===== config.mk =====
export PLATFORM = asap7
export DESIGN_NAME = elevator_group_dispatcher
export DESIGN_NICKNAME = d
export VERILOG_FILES = /design/src/rtl/elevator_group_dispatcher.sv
export SDC_FILE = /design/constraint.sdc
export NUM_CORES = 1
export LEC_CHECK = 0
export ABC_AREA = 1
export BUFFER_PORTS_ARGS = -buffer_cell BUFx2_ASAP7_75t_R
export CAP_MARGIN = 20
export CORE_UTILIZATION = 40
export CORNER = BC
export DETAILED_ROUTE_END_ITERATION = 16
export PLACE_DENSITY = 0.66
export SYNTH_ARGS = -nofsm -noshare
export SYNTH_HDL_FRONTEND = slang
export SYNTH_SLANG_ARGS = --single-unit

===== constraint.sdc =====
# times in ps, capacitances in fF
create_clock -name clock -period 290 [get_ports clock]
set_clock_uncertainty 15 [all_clocks]
set_input_delay 14.5 -clock clock [delete_from_list [all_inputs] [get_ports clock]]
set_output_delay 14.5 -clock clock [all_outputs]
set_load 2 [all_outputs]

===== src/rtl/elevator_group_dispatcher.sv =====
// Hall-call scheduler for a two-car group: latches landing calls, round-robin picks one, assigns it to the cheaper car.
// Latency: call captured at E0, offer valid after E3 (IDLE, SELECT, COST), pending clears on the handshake edge.
// Backpressure: hall calls are never stalled; an offer holds until the target car is ready or the target faults.
module elevator_group_dispatcher #(
    parameter int FLOORS = 8,
    parameter int FW     = 3
) (
    input  logic              clock,
    input  logic              reset,
    input  logic              hall_call_valid,
    input  logic [FW-1:0]     hall_call_floor,
    input  logic [FW-1:0]     car0_floor,
    input  logic              car0_up,
    input  logic              car0_down,
    input  logic              car0_fault,
    input  logic              car0_assign_ready,
    input  logic [FW-1:0]     car1_floor,
    input  logic              car1_up,
    input  logic              car1_down,
    input  logic              car1_fault,
    input  logic              car1_assign_ready,
    output logic              car0_assign_valid,
    output logic [FW-1:0]     car0_assign_floor,
    output logic              car1_assign_valid,
    output logic [FW-1:0]     car1_assign_floor,
    output logic [FLOORS-1:0] pending,
    output logic              busy,
    output logic              no_car_avail,
    output logic [7:0]        dispatch_count
);
    typedef enum logic [1:0] {S_IDLE, S_SELECT, S_COST, S_ISSUE} state_t;

    localparam logic [FW:0]   LP_FLOORS = (FW+1)'(FLOORS);
    localparam logic [FW-1:0] LP_LAST   = FW'(FLOORS-1);
    localparam logic [4:0]    LP_NOCAR  = 5'd31;

    state_t              r_state, w_state_nxt;
    logic [FLOORS-1:0]   r_pending;
    logic [FW-1:0]       r_rr_ptr;
    logic [FW-1:0]       r_sel;
    logic                r_target;
    logic                r_tie_flag;
    logic                r_no_car_avail;
    logic [7:0]          r_dispatch_count;

    logic [FW:0]         w_scan_idx;
    logic [FW-1:0]       w_scan_sel;
    logic                w_found;
    logic [4:0]          w_cost0, w_cost1;
    logic                w_both_out, w_tie, w_pick;
    logic                w_tgt_fault, w_hs;
    logic [FLOORS-1:0]   w_set, w_clr;
    logic [FW-1:0]       w_sel_inc;

    function automatic logic [4:0] f_cost(input logic [FW-1:0] fl, input logic up, input logic dn,
                                          input logic flt, input logic [FW-1:0] s);
        logic [FW-1:0] d;
        logic          away;
        if (flt) return LP_NOCAR;
        d    = (fl > s) ? fl - s : s - fl;
        away = (up && (s < fl)) || (dn && (s > fl));
        return 5'(d) + (away ? 5'd8 : 5'd0);
    endfunction

    // First pending floor at or after the round-robin pointer, wrapping past the top landing.
    always_comb begin
        w_scan_idx = '0;
        w_scan_sel = r_rr_ptr;
        w_found    = 1'b0;
        for (int i = 0; i < FLOORS; i++) begin
            w_scan_idx = {1'b0, r_rr_ptr} + (FW+1)'(i);
            if (w_scan_idx >= LP_FLOORS) w_scan_idx = w_scan_idx - LP_FLOORS;
            if (!w_found && r_pending[w_scan_idx[FW-1:0]]) begin
                w_found    = 1'b1;
                w_scan_sel = w_scan_idx[FW-1:0];
            end
        end
    end

    assign w_cost0    = f_cost(car0_floor, car0_up, car0_down, car0_fault, r_sel);
    assign w_cost1    = f_cost(car1_floor, car1_up, car1_down, car1_fault, r_sel);
    assign w_both_out = (w_cost0 == LP_NOCAR) && (w_cost1 == LP_NOCAR);
    assign w_tie      = (w_cost0 == w_cost1);
    assign w_pick     = w_tie ? r_tie_flag : (w_cost1 < w_cost0);

    // Valid is gated by the target's fault so a faulting car sees the offer withdrawn immediately.
    assign w_tgt_fault       = r_target ? car1_fault : car0_fault;
    assign car0_assign_valid = (r_state == S_ISSUE) && !r_target && !car0_fault;
    assign car1_assign_valid = (r_state == S_ISSUE) &&  r_target && !car1_fault;
    assign car0_assign_floor = r_sel;
    assign car1_assign_floor = r_sel;
    assign w_hs = (car0_assign_valid && car0_assign_ready) || (car1_assign_valid && car1_assign_ready);

    assign w_set     = {{(FLOORS-1){1'b0}}, hall_call_valid} << hall_call_floor;
    assign w_clr     = {{(FLOORS-1){1'b0}}, w_hs} << r_sel;
    assign w_sel_inc = (r_sel == LP_LAST) ? '0 : r_sel + 1'b1;

    always_comb begin
        w_state_nxt = r_state;
        case (r_state)
            S_IDLE:   if (|r_pending) w_state_nxt = S_SELECT;
            S_SELECT: w_state_nxt = S_COST;
            S_COST:   w_state_nxt = w_both_out ? S_IDLE : S_ISSUE;
            S_ISSUE:  if (w_tgt_fault || w_hs) w_state_nxt = S_IDLE;
            default:  w_state_nxt = S_IDLE;
        endcase
    end

    always_ff @(posedge clock or negedge reset) begin
        if (!reset) begin
            r_state          <= S_IDLE;
            r_pending        <= '0;
            r_rr_ptr         <= '0;
            r_sel            <= '0;
            r_target         <= 1'b0;
            r_tie_flag       <= 1'b0;
            r_no_car_avail   <= 1'b0;
            r_dispatch_count <= '0;
        end else begin
            r_state   <= w_state_nxt;
            r_pending <= (r_pending | w_set) & ~w_clr;
            if (r_state == S_SELECT) r_sel <= w_scan_sel;
            if (r_state == S_COST) begin
                r_no_car_avail <= w_both_out;
                if (!w_both_out) begin
                    r_target <= w_pick;
                    if (w_tie) r_tie_flag <= ~r_tie_flag;
                end
            end
            if (w_hs) begin
                r_rr_ptr         <= w_sel_inc;
                r_dispatch_count <= r_dispatch_count + 8'd1;
            end
        end
    end

    assign pending        = r_pending;
    assign busy           = (r_state != S_IDLE);
    assign no_car_avail   = r_no_car_avail;
    assign dispatch_count = r_dispatch_count;
endmodule


Word level (Yosys, flattened, before mapping)
Cells that the tools add are included.
{ "classes": {"n_addsub": 23, "mux": 56, "bitwise_logic": 5, "eq_ne": 9, "magnitude_cmp": 23, "reduce_logical": 38, "n_shift": 2} }
{ "ops": {"columns": ["op", "count"], "rows": [
  ["$mux W3", 19],
  ["$lt A3 B4 Y1 const B", 8],
  ["$ge A4 B4 Y1 const B", 7],
  ["$bmux W1 S3", 8],
  ["$sub A3 B1 Y3 const B", 8],
  ["$mux W5", 4],
  ["$mux W1", 19],
  ["$logic_and A1 B1 Y1", 18],
  ["$add A3 B3 Y4 const B", 4],
  ["$shl A1 B3 Y8", 2],
  ["$gt A3 B3 Y1", 4],
  ["$sub A3 B3 Y3", 4],
  ["$add A3 B4 Y5", 2],
  ["$eq A5 B5 Y1 const B", 2],
  ["$logic_not A1 Y1", 10],
  ["$add A3 B2 Y4 const B", 2],
  ["$add A8 B1 Y8 const B", 1],
  ["$and A8 B8 Y8", 1],
  ["$mux W4", 2],
  ["$not A8 Y8", 1],
  ["$or A8 B8 Y8", 1],
  ["$pmux W2 S4", 1],
  ["$reduce_or A8 Y1", 1],
  ["$lt A3 B3 Y1", 2],
  ["other kinds (17)", 25]
]} }
{ "totals": {"inputBits": 20, "output_inout_bits": 26, "elab_cells": 164, "regBits": 27} }

Longest topological paths before layout
Gate-level depths: netlist of run 1.
{ "logic_depth": {"ltp_word": 26, "depth_mapped": 14, "depth_no_buf": 13} }

Worst setup path after synthesis of run 1
Ideal clock, no wire load.
{ "synth_timing": {"kind": "reg2reg", "from": "register r_sel[1] (netlist: car0_assign_floor[1])", "to": "register r_tie_flag", "period_less_slack_ps": 309.0, "n_path_buf": 0, "setup_ps": 14.7, "path_slack_ps": -19.0, "arrival_time_ps": 279.3, "stages_incl_launch_ff": 12, "t_required_ps": 260.3, "cell_sequence": "DFFASRHQNx1 > INVx1 > FAx1 > OAI21x1 > INVx1 > OAI21x1 > INVx1 > NOR2x1 > OAI21x1 > NOR2x1 > NAND2x1 > XOR2x2"} }
{ "synth_via": {"elab_chain_cells": 10, "elab_cells_between_ends": 30, "classes_between": "add/sub: 6; order compare: 6; eq/ne: 3; mux: 6; bitwise: 1; reduce/logical: 8"} }
{ "synth_lines": {"columns": ["element", "line", "text"], "rows": [
  ["start, declared", "40", "logic [FW-1:0] r_sel;"],
  ["start signal, assigned", "122", "if (r_state == S_SELECT) r_sel <= w_scan_sel;"],
  ["$lt A3 B3 Y1 / $gt A3 B3 Y1 (equally long branches)", "61", "away = (up && (s < fl)) || (dn && (s > fl));"],
  ["$logic_and A1 B1 Y1", "61", null],
  ["$logic_or A1 B1 Y1", "61", null],
  ["$mux W4", "62", "return 5'(d) + (away ? 5'd8 : 5'd0);"],
  ["$add A3 B4 Y5", "62", null],
  ["$mux W5", "60", "d = (fl > s) ? fl - s : s - fl;"],
  ["$eq A5 B5 Y1", "82", "assign w_both_out = (w_cost0 == LP_NOCAR) && (w_cost1 == LP_NOCAR);"],
  ["$logic_and A1 B1 Y1", "82", null],
  ["$not A1 Y1 (no line)", null, null],
  ["$reduce_and A3 Y1 (no line) *", null, null],
  ["end signal, assigned", "127", "if (w_tie) r_tie_flag <= ~r_tie_flag;"],
  ["end, declared", "42", "logic r_tie_flag;"]
]} }
Every way passes the cells marked *; elsewhere a longest branch is shown, timed or not.
A chain may end at the register's enable or synchronous reset.

Final worst setup path of run 1
{ "layout_timing": {"from": "register r_rr_ptr[0]", "to": "register r_sel[0] (netlist: car0_assign_floor[0])"} }
{ "layout_via": {"elab_chain_cells": 26, "elab_cells_between_ends": 76, "classes_between": "add/sub: 15; order compare: 8; mux: 39; reduce/logical: 14"} }
{ "layout_lines": {"columns": ["element", "line", "text"], "rows": [
  ["start, declared", "39", "logic [FW-1:0] r_rr_ptr;"],
  ["start signal, assigned", "131", "r_rr_ptr <= w_sel_inc;"],
  ["branches (longest 25 deep; another with $add A3 B1 Y4)", null, null],
  ["$mux W3 *", "73", "if (!w_found && r_pending[w_scan_idx[FW-1:0]]) begin"]
]} }
Mark *: on every way between the ends. The select of a mux whose other input is x is not followed.

==> flow_metrics.tcl, run 1 <==
set metrics [dict create \
    slew_headroom 0.6799 \
    dpl_cell_area_um2 53.39 \
    gp_congestion 0.5686 \
    cts_buffers 3 \
    hold_viol 2 \
    dieArea_um2 163.3 \
    grt_use_total 0.06916 \
    dp.cells 549 \
    seq_area_um2 10.24 \
    ctsLongestPathBuffers 2 \
    fmax_ghz 3.500 \
    start_util 0.4106 \
    io_pins 46 \
    min_period_over_period 0.9852 \
    cp-end-kind "flip-flop" \
    crit_chain "BUFx5 -> AND2x2 -> NOR2x1 -> NAND2x1 -> AOI21x1 -> NOR2x2 -> NAND3x2 -> NOR2x2 -> AND2x4 -> NOR2x2 -> NAND2x2 -> XOR2x1 -> OAI21x1" \
    hpwl_um 771 \
    clk_pin_slew_worst_paths_ps 23 \
    synth_cell_types 38 \
    p_leak_nw 32.27 \
    stdcell_area_um2 55.99 \
    die_y_um 12.78 \
    netlist_area_um2 46.47 \
    required_ps 305 \
    synth.most_common_cell "NAND2x1" \
    drtPass1Iterations 2 \
    vias_per_cell 5.955 \
    grt_pass1_vias 3363 \
    fin_nets 527 \
    fp-row-count 39 \
    port_buffers 45 \
    synth_top_area_share 0.2203 \
    core_um2 113.2 \
    multi_input_area_um2 31.87 \
    power_density_mw_per_mm2 37360 \
    synth_seq_area_share 0.2203 \
    cp_common_cell "NOR2x2" \
    drt_iter0_markers 43 \
    num-fill-cells 657 \
    die_w_um 12.78 \
    whs_ps -4.108 \
    routed-via-count 3454 \
    synthArstFlopShare 1.000 \
    violations "hold timing" \
    synthTopCellsByArea "DFFASRHQNx1 22%, NAND2x1 12%, OAI21x1 9.8%, NOR2x1 9.6%, AOI21x1 9.3%" \
    drc 0 \
    startpoint_type "flip-flop" \
    h-tree-depth 1 \
    diodes 0 \
    setup_viol 0 \
    setup.worst_path.class "reg2reg" \
    yosysTopAreaCell "DFFASRHQNx1" \
    max_stage_delay_ps 52 \
    grt_pass1_wl_um 1498 \
    ys_ff_latch 27 \
    vdd_drop_max_v 0.01135 \
    wl_per_cell_um 1.526 \
    synth_warnings 1 \
    power_mw 2.092 \
    status "finished with violations" \
    clock_latency_ps 43 \
    crit_path_max_fanout 13 \
    min_period_ps 285.7 \
    grt_max_degree 28 \
    synth_area_per_cell_um2 0.1179 \
    slowest_stage "DFFASRHQNx1" \
    overflow 0 \
    drv_slew 0 \
    setup_tns_ps 0 \
    drt.antenna.violating_nets 0 \
    syn_inst 394 \
    drive_gt1_frac 0.3147 \
    clkSinkCount 27 \
    hold_path_class "in2async" \
    crit_arrival_ps 300 \
    rsz0062_at_grt "true" \
    synthTopCellsByCount "63 x NAND2x1, 57 x INVx1, 51 x NOR2x1" \
    tightest_slew_ps 102.4 \
    drv_cap 0 \
    cts_tree "done" \
    drt-total-wl_um 885 \
    area_delta_synth_final_pct 20.49 \
    clockRootBuffer "BUFx4" \
    layout.cells.non_filler 580 \
    ys_dominant_reg_cell "DFFASRHQNx1" \
]
==> cell families (layout without fill, tap and decap cells) <==
| kind of cell | Yosys count | in the layout | share of synthesized area |
|---|---|---|---|
| compound gates | 101 | 101 | 0.2454 |
| fa+ha+maj | 4 | 4 | 0.01757 |
| buf+inv | 74 | 156 | 0.09288 |
| simple gates | 165 | 165 | 0.3464 |
| flops | 27 | 27 | 0.2203 |
| xor+xnor | 22 | 22 | 0.07656 |
| other cells | 1 | 27 | 0.0009413 |
==> where the power goes <==
group	total [mW]	switching, mW	leakage, nW	internal, mW
clock network	0.0763	0.0482	0.310	0.0281
logic	1.73	1.05	28.7	0.685
registers	0.281	0.0568	3.23	0.224
total	2.09	1.15	32.3	0.937
==> metal layers <==
metal | track usage | up-vias | wire (µm)
M1 | - | 1419 | -
M2 | 0.1532 | 1857 | 331
M3 | 0.1470 | 147 | 458
M4 | 0.01457 | 31 | 64
M5 | 0.02057 | 0 | 30
M6 | 0 | 0 | 0
M7 | 0 | - | 0
==> registers in the layout, indices dropped and copies added, names as in the netlist <==
| register | flops |
|---|---|
| car0_assign_floor | 3 |
| dispatch_count | 8 |
| no_car_avail | 1 |
| pending | 8 |
| r_rr_ptr | 3 |
| r_state | 2 |
| r_target | 1 |
| r_tie_flag | 1 |
==> through the flow <==
stage	setup slack, ps	hold slack (ps)	util
after floorplan	0.3582	-17.40	-
after global placement	4.493	13.86	0.4718
after detailed placement	2.095	14.24	0.4718
after CTS	0.3468	0.5117	0.4896
after global routing	-5.869	0.7303	0.4948
final	4.287	-4.108	0.4948
==> what timing repair did <==
action / in CTS / in global routing
endpoints found under the hold margin: 37 / 0
gates resized for setup: 0 / 2
hold buffers: 22 / 0
endpoints found under the setup margin: 0 / 5
setup buffers: 0 / 5
==> path summary, 6_finish.rpt <==
kind	startpoint	end	slack, ps	depth (start not counted)
worst min register to register	no_car_avail	no_car_avail	35	2
worst max register to register	r_rr_ptr[0]	car0_assign_floor[0]	4	13
worst max-delay path	r_rr_ptr[0]	car0_assign_floor[0]	4	13
max in group asynchronous	reset	dispatch_count[3]	236	4
worst min-delay path	reset	pending[7]	-4	4
min in group clock	car0_fault	r_state[1]	1	5
==> final cells by class <==
| class | count | share of cell area |
|---|---|---|
| clock buffer | 3 | 0.005469 |
| clock inverter | 1 | 0.001823 |
| inverter | 61 | 0.04948 |
| multi-input combinational | 292 | 0.5693 |
| sequential | 27 | 0.1828 |
| tap | 78 | 0.04063 |
| tie | 27 | 0.02109 |
| timing repair buffer | 91 | 0.1294 |
==> placed cells by master, fill, tap and decap left out, types with 6 or more instances in the layout <==
cell type,n
NAND3x1,6
TIEHIx1,27
OA21x2,10
AO21x1,11
DFFASRHQNx1,27
AND2x2,12
AOI21x1,37
BUFx2,67
INVx1,56
NOR2x2,7
OAI21x1,39
BUFx3,19
XOR2x2,16
AND3x1,12
NOR2x1,51
NAND2x1,63
==> critical path: cells and delay by family (launching register included) <==
kind / cells / cell delay [ps]
buffers and inverters: 1 / 29
DFF: 1 / 52
AOI/OAI and AO/OA: 2 / 26
and+or+nand+nor: 9 / 127
xor gates and xnor gates: 1 / 18
Note: power is estimated with default switching activity, not from simulation.
==> run 2, diff against run 1 <==
--- a/config.mk
+++ b/config.mk
@@ -11,6 +11,7 @@
 export CORE_UTILIZATION = 40
 export CORNER = BC
 export DETAILED_ROUTE_END_ITERATION = 16
+export HOLD_SLACK_MARGIN = 15.0
 export PLACE_DENSITY = 0.66
 export SYNTH_ARGS = -nofsm -noshare
 export SYNTH_HDL_FRONTEND = slang
==> run 2 against run 1 <==
The run now ends clean. Register-to-register slack is essentially flat. First-iteration DRC count up 49%. Power is 0.55% higher. Largest cell class unchanged. Non-clock buffer count increased by 16.
==> flow_metrics.tcl, run 2 (synthesis gave the netlist of run 1 again) <==
set metrics [dict create \
    status "complete, no violations" \
    hpwl_um 771 \
    start_util 0.4106 \
    rsz0062_at_grt "true" \
    routed-via-count 3566 \
    dieArea_um2 163.3 \
    setup.worst_path.class "reg2reg" \
    regToRegEndpoint "car0_assign_floor[0]" \
    min_from "car0_fault" \
    final_core_util 0.5051 \
    drv_cap 0 \
    num-fill-cells 653 \
    crit_arrival_ps 301 \
    p_leak_nw 33.15 \
    min_period_ps 286.3 \
    r2r_slack_ps 4 \
    slew_headroom 0.6864 \
    clkSinkCount 27 \
    startpoint_type "flip-flop" \
    grt_max_degree 28 \
    die_w_um 12.78 \
    whs_ps 16.35 \
    area_delta_synth_final_pct 23.00 \
    crit_family "simple AND/OR/NAND/NOR gates" \
    clock_latency_ps 43 \
    drt-total-wl_um 897 \
    fp-row-count 39 \
    holdPathStages 8 \
    crit_path_max_fanout 13 \
    worstSetupPathDepth 13 \
    hold_path_class "in2reg" \
    slowest_stage "DFFASRHQNx1" \
    clk_pin_slew_worst_paths_ps 24 \
    required_ps 305 \
    min_period_over_period 0.9871 \
    overflow 0 \
    cts_buffers 3 \
    layout_commonest_cell "BUFx2" \
    core_um2 113.2 \
    reg2reg_depth 13 \
    drv_slew 0 \
    clockRootBuffer "BUFx4" \
    hold_end "r_target" \
    vdd_drop_max_v 0.01134 \
    max_stage_delay_ps 52 \
    fmax_ghz 3.493 \
    drt.antenna.violating_nets 0 \
    diodes 0 \
    wl_per_cell_um 1.505 \
    cts_tree "done" \
    drive_gt1_frac 0.3359 \
    grt_pass1_vias 3456 \
    layout_common_cells "83 x BUFx2, 63 x NAND2x1, 56 x INVx1, 51 x NOR2x1, 39 x OAI21x1" \
    drc 0 \
    grt_pass1_wl_um 1521 \
    crit-reg2reg-launch "r_rr_ptr[0]" \
    crit_chain "BUFx5 -> AND2x2 -> NOR2x1 -> NAND2x1 -> AOI21x1 -> NOR2x2 -> NAND3x2 -> NOR2x2 -> AND2x4 -> NOR2x2 -> NAND2x2 -> XOR2x1 -> OAI21x1" \
    power_mw 2.104 \
    vias_per_cell 5.983 \
    drt_iter0_markers 64 \
    port_buffers 45 \
    gp_congestion 0.5686 \
    h-tree-depth 1 \
    power_density_mw_per_mm2 36810 \
    cp-end-kind "flip-flop" \
    hold_viol 0 \
    drtPass1Iterations 2 \
    ctsLongestPathBuffers 2 \
    critical_path_buf_inv_count 1 \
    die_y_um 12.78 \
    setup_viol 0 \
    fin_nets 543 \
    io_pins 46 \
    cp_common_cell "NOR2x2" \
    grt_use_total 0.06989 \
    tightest_slew_ps 100.3 \
]
## run 2: cell types whose count changed in the layout (fill, tap and decap cells not counted)
| cell | previous run | this run |
|---|---|---|
| BUFx2 | 67 | 83 |
## run 2: worst min-delay path, delay by kind of cell
kind | cells | cell delay, ps
buffers and inverters | 2 | 26
AO/OA/AOI/OAI | 4 | 32
AND/OR/NAND/NOR | 2 | 16
## run 2: per-stage QoR
| step | cell area (µm²) | setup TNS, ps | std cells | worst slack, ps |
|---|---|---|---|---|
| finish | 57.15 | 0 | 596 | 3.745 |
| global route | 57.15 | -10.57 | 596 | -6.087 |
| CTS | 56.57 | 0 | 591 | 0.3468 |
| detailed placement | 53.39 | 0 | 549 | 2.095 |
| global placement | 53.39 | 0 | 549 | 4.493 |
| floorplan | 47.62 | 0 | 420 | 0.3582 |
## run 2: power by group
| group | internal, mW | leakage, nW | switching, mW |
|---|---|---|---|
| logic | 0.692 | 29.6 | 1.05 |
| registers | 0.224 | 3.23 | 0.0570 |
| clock network | 0.0281 | 0.310 | 0.0482 |
## run 2: worst max path at each step
stage	endpoint	startpoint	slack [ps]
floorplan	r_tie_flag	car0_assign_floor[1]	0.4
CTS	car0_assign_floor[0]	r_rr_ptr[1]	0.3
finish	car0_assign_floor[0]	r_rr_ptr[0]	4
detailed placement	car0_assign_floor[0]	r_rr_ptr[1]	2
global placement	car0_assign_floor[0]	r_rr_ptr[0]	4
global route	car0_assign_floor[0]	r_rr_ptr[0]	-6
## run 2: timing repair
item                                   in CTS  in global routing
setup endpoints to repair                   0                  5
setup buffers                               0                  5
gates resized for setup                     0                  2
endpoints found under the hold margin      46                  0
hold buffers                               38                  0
## run 2: cell type report
type / count / area (µm²) / area share
clock buffer: 3 / 0.3062 / 0.005357
clock inverter: 1 / 0.1021 / 0.001786
inverter: 61 / 2.770 / 0.04847
multi-input combinational: 292 / 31.87 / 0.5577
sequential: 27 / 10.24 / 0.1791
tap: 78 / 2.274 / 0.03980
tie: 27 / 1.181 / 0.02066
timing repair buffer: 107 / 8.413 / 0.1472
## run 2: routing by layer
| layer | part of all wire | routed length, µm | vias up | track usage |
|---|---|---|---|---|
| M3 | 0.52 | 466 | 141 | 0.1508 |
| M5 | 0.032 | 29 | 0 | 0.01981 |
| M1 | - | - | 1450 | - |
| M7 | 0 | 0 | - | 0 |
| M2 | 0.37 | 336 | 1944 | 0.1537 |
| M4 | 0.071 | 64 | 31 | 0.01409 |
| M6 | 0 | 0 | 0 | 0 |
==> run 3, diff against run 2 <==
--- a/config.mk
+++ b/config.mk
@@ -12,7 +12,8 @@
 export CORNER = BC
 export DETAILED_ROUTE_END_ITERATION = 16
 export HOLD_SLACK_MARGIN = 15.0
-export PLACE_DENSITY = 0.66
+export PLACE_DENSITY = 0.63
+export SETUP_SLACK_MARGIN = 20.0
 export SYNTH_ARGS = -nofsm -noshare
 export SYNTH_HDL_FRONTEND = slang
 export SYNTH_SLANG_ARGS = --single-unit
==> constraint.sdc (replaced) <==
# times in ps, capacitances in fF
create_clock -name clock -period 360 [get_ports clock]
set_clock_uncertainty 15 [all_clocks]
set_input_delay 18 -clock clock [delete_from_list [all_inputs] [get_ports clock]]
set_output_delay 18 -clock clock [all_outputs]
set_load 2 [all_outputs]
==> run 3 against run 2 <==
Worst hold slack worse by 0.62 ps. Maximum frequency is 9.4% lower. Largest cell class unchanged. Highest routed layer unchanged. Non-clock buffer count is 28 lower. Clock power is 25% lower. Clock-buffer cell count is 1 higher. Final cell count is 4.7% lower. Routed wire length is 0.56% higher. Power is 24% lower.
==> flow_metrics.tcl, run 3 (synthesis gave the netlist of run 1 again) <==
set metrics [dict create \
    status "complete, no violations" \
    slew_headroom 0.7163 \
    port_buffers 45 \
    power_frac_seq 0.150 \
    area_delta_synth_final_pct 17.35 \
    overflow 0 \
    combPwrFrac 0.814 \
    setup_viol 0 \
    setup.worst_path.class "reg2reg" \
    max_stage_delay_ps 78 \
    rsz0062_at_grt "false" \
    highest_layer "M5" \
    cp-end-kind "flip-flop" \
    clockPowerShare 0.036 \
    cts_tree "done" \
    whs_ps 15.73 \
    required_ps 375 \
    post_cts_resized 0 \
    dp_worst_setup_slack_ps 52.76 \
    vias_per_cell 6.076 \
    clockRootBuffer "BUFx4" \
    core_um2 113.2 \
    crit_path_max_fanout 9 \
    post_cts.repair.setup_buffers 0 \
    layout_commonest_cell "BUFx2" \
    fin_nets 515 \
    h-tree-depth 1 \
    drt.antenna.violating_nets 0 \
    wl_m3_um 438 \
    tightest_slew_ps 90.80 \
    reg2reg_depth 14 \
    stdcell_area_um2 54.53 \
    crit_chain "NOR2x2 -> INVx1 -> NAND2x1 -> AOI21x1 -> OR2x2 -> OAI21x1 -> XNOR2x2 -> INVx1 -> NOR2x1 -> NAND2x1 -> OAI21x1 -> BUFx2 -> AOI21x1 -> BUFx2" \
    setup_tns_ps 0 \
    holdPathStages 6 \
    routed-via-count 3451 \
    min_period_over_period 0.8775 \
    fin_ws_ps 44.09 \
    hold_viol 0 \
    cts_buffers 3 \
    die_w_um 12.78 \
    start_util 0.4106 \
    drive_gt1_frac 0.2959 \
    grt_use_total 0.06919 \
    ctsLongestPathBuffers 2 \
    drtPass1Iterations 2 \
    fmax_ghz 3.165 \
    diodes 0 \
    wl_per_cell_um 1.588 \
    dpl_cell_area_um2 52.04 \
    crit_family "simple AND/OR/NAND/NOR gates" \
    layout.cells.non_filler 568 \
    min_period_ps 315.9 \
    dp.cells 535 \
    p_leak_nw 30.91 \
    drv_cap 0 \
    m2_length_um 378 \
    crit_arrival_ps 331 \
    drt-total-wl_um 902 \
    power_density_mw_per_mm2 29250 \
    drt_iter0_markers 35 \
    fp-row-count 39 \
    slowest_stage "DFFASRHQNx1" \
    switching_share 0.5668 \
    clkSinkCount 27 \
    worstSetupPathDepth 14 \
    grt_pass1_vias 3340 \
    m4_length_um 70 \
    p_int_mw 0.6910 \
    hpwl_um 751.9 \
    p_sw_mw 0.9041 \
    die_y_um 12.78 \
    grt_pass1_wl_um 1528 \
    drv_slew 0 \
    io_pins 46 \
    cts_hold_buf 29 \
    vdd_drop_max_v 0.01136 \
    clk_pin_slew_worst_paths_ps 22 \
    gp_congestion 0.5340 \
    layout_common_cells "75 x BUFx2, 63 x NAND2x1, 57 x INVx1, 51 x NOR2x1, 39 x OAI21x1" \
    clock_latency_ps 41 \
    grt_max_degree 28 \
    startpoint_type "flip-flop" \
    hold_path_class "in2reg" \
    dieArea_um2 163.3 \
    drc 0 \
    power_mw 1.595 \
    final_core_util 0.4819 \
    critical_path_buf_inv_count 4 \
]
## run 3: cell count changes in the layout (fill, tap and decap cells not counted)
cell    previous run  this run
BUFx6f             4         0
BUFx5              1         0
INVx1             56        57
BUFx3             19         5
INVx2              4         3
INVx5              1         0
BUFx2             83        75
## run 3: cell type report
type / instances / area (µm²)
tap: 78 / 2.274
timing repair buffer: 79 / 5.832
inverter: 61 / 2.756
multi-input combinational: 292 / 31.87
sequential: 27 / 10.24
tie: 27 / 1.181
clock buffer: 4 / 0.3791
fill: 615 / 58.63
## run 3: worst register-to-register path, stage by stage, from the launching register on
cell	delay, ps
DFFASRHQNx1	78
NOR2x2	25
INVx1	18
NAND2x1	15
AOI21x1	18
OR2x2	24
OAI21x1	12
XNOR2x2	29
INVx1	9
NOR2x1	9
NAND2x1	10
OAI21x1	7
BUFx2	14
AOI21x1	8
BUFx2	14
## run 3: power by group through the flow
stage | clock network (mW) | registers, mW | logic, mW
floorplan | 0 | 0.230 | 1.19
CTS | 0.0577 | 0.240 | 1.31
global route | 0.0607 | 0.243 | 1.36
detailed placement | 0 | 0.243 | 1.29
finish | 0.0574 | 0.239 | 1.30
global placement | 0 | 0.243 | 1.28
## run 3: worst paths after layout
path                                      start                 to  slack (ps)
max reg2reg                car0_assign_floor[2]           r_target          44
min reg2reg                        no_car_avail       no_car_avail          35
min                          hall_call_floor[2]         pending[1]          16
max                        car0_assign_floor[2]           r_target          44
min in group asynchronous                 reset  dispatch_count[3]          16
max in group asynchronous                 reset         pending[7]         290
## run 3: per-layer routing
layer | GRT usage | up-vias
M6 | 0 | 0
M5 | 0.009280 | 0
M1 | - | 1393
M7 | 0 | -
M2 | 0.1712 | 1899
M4 | 0.01433 | 21
M3 | 0.1407 | 138
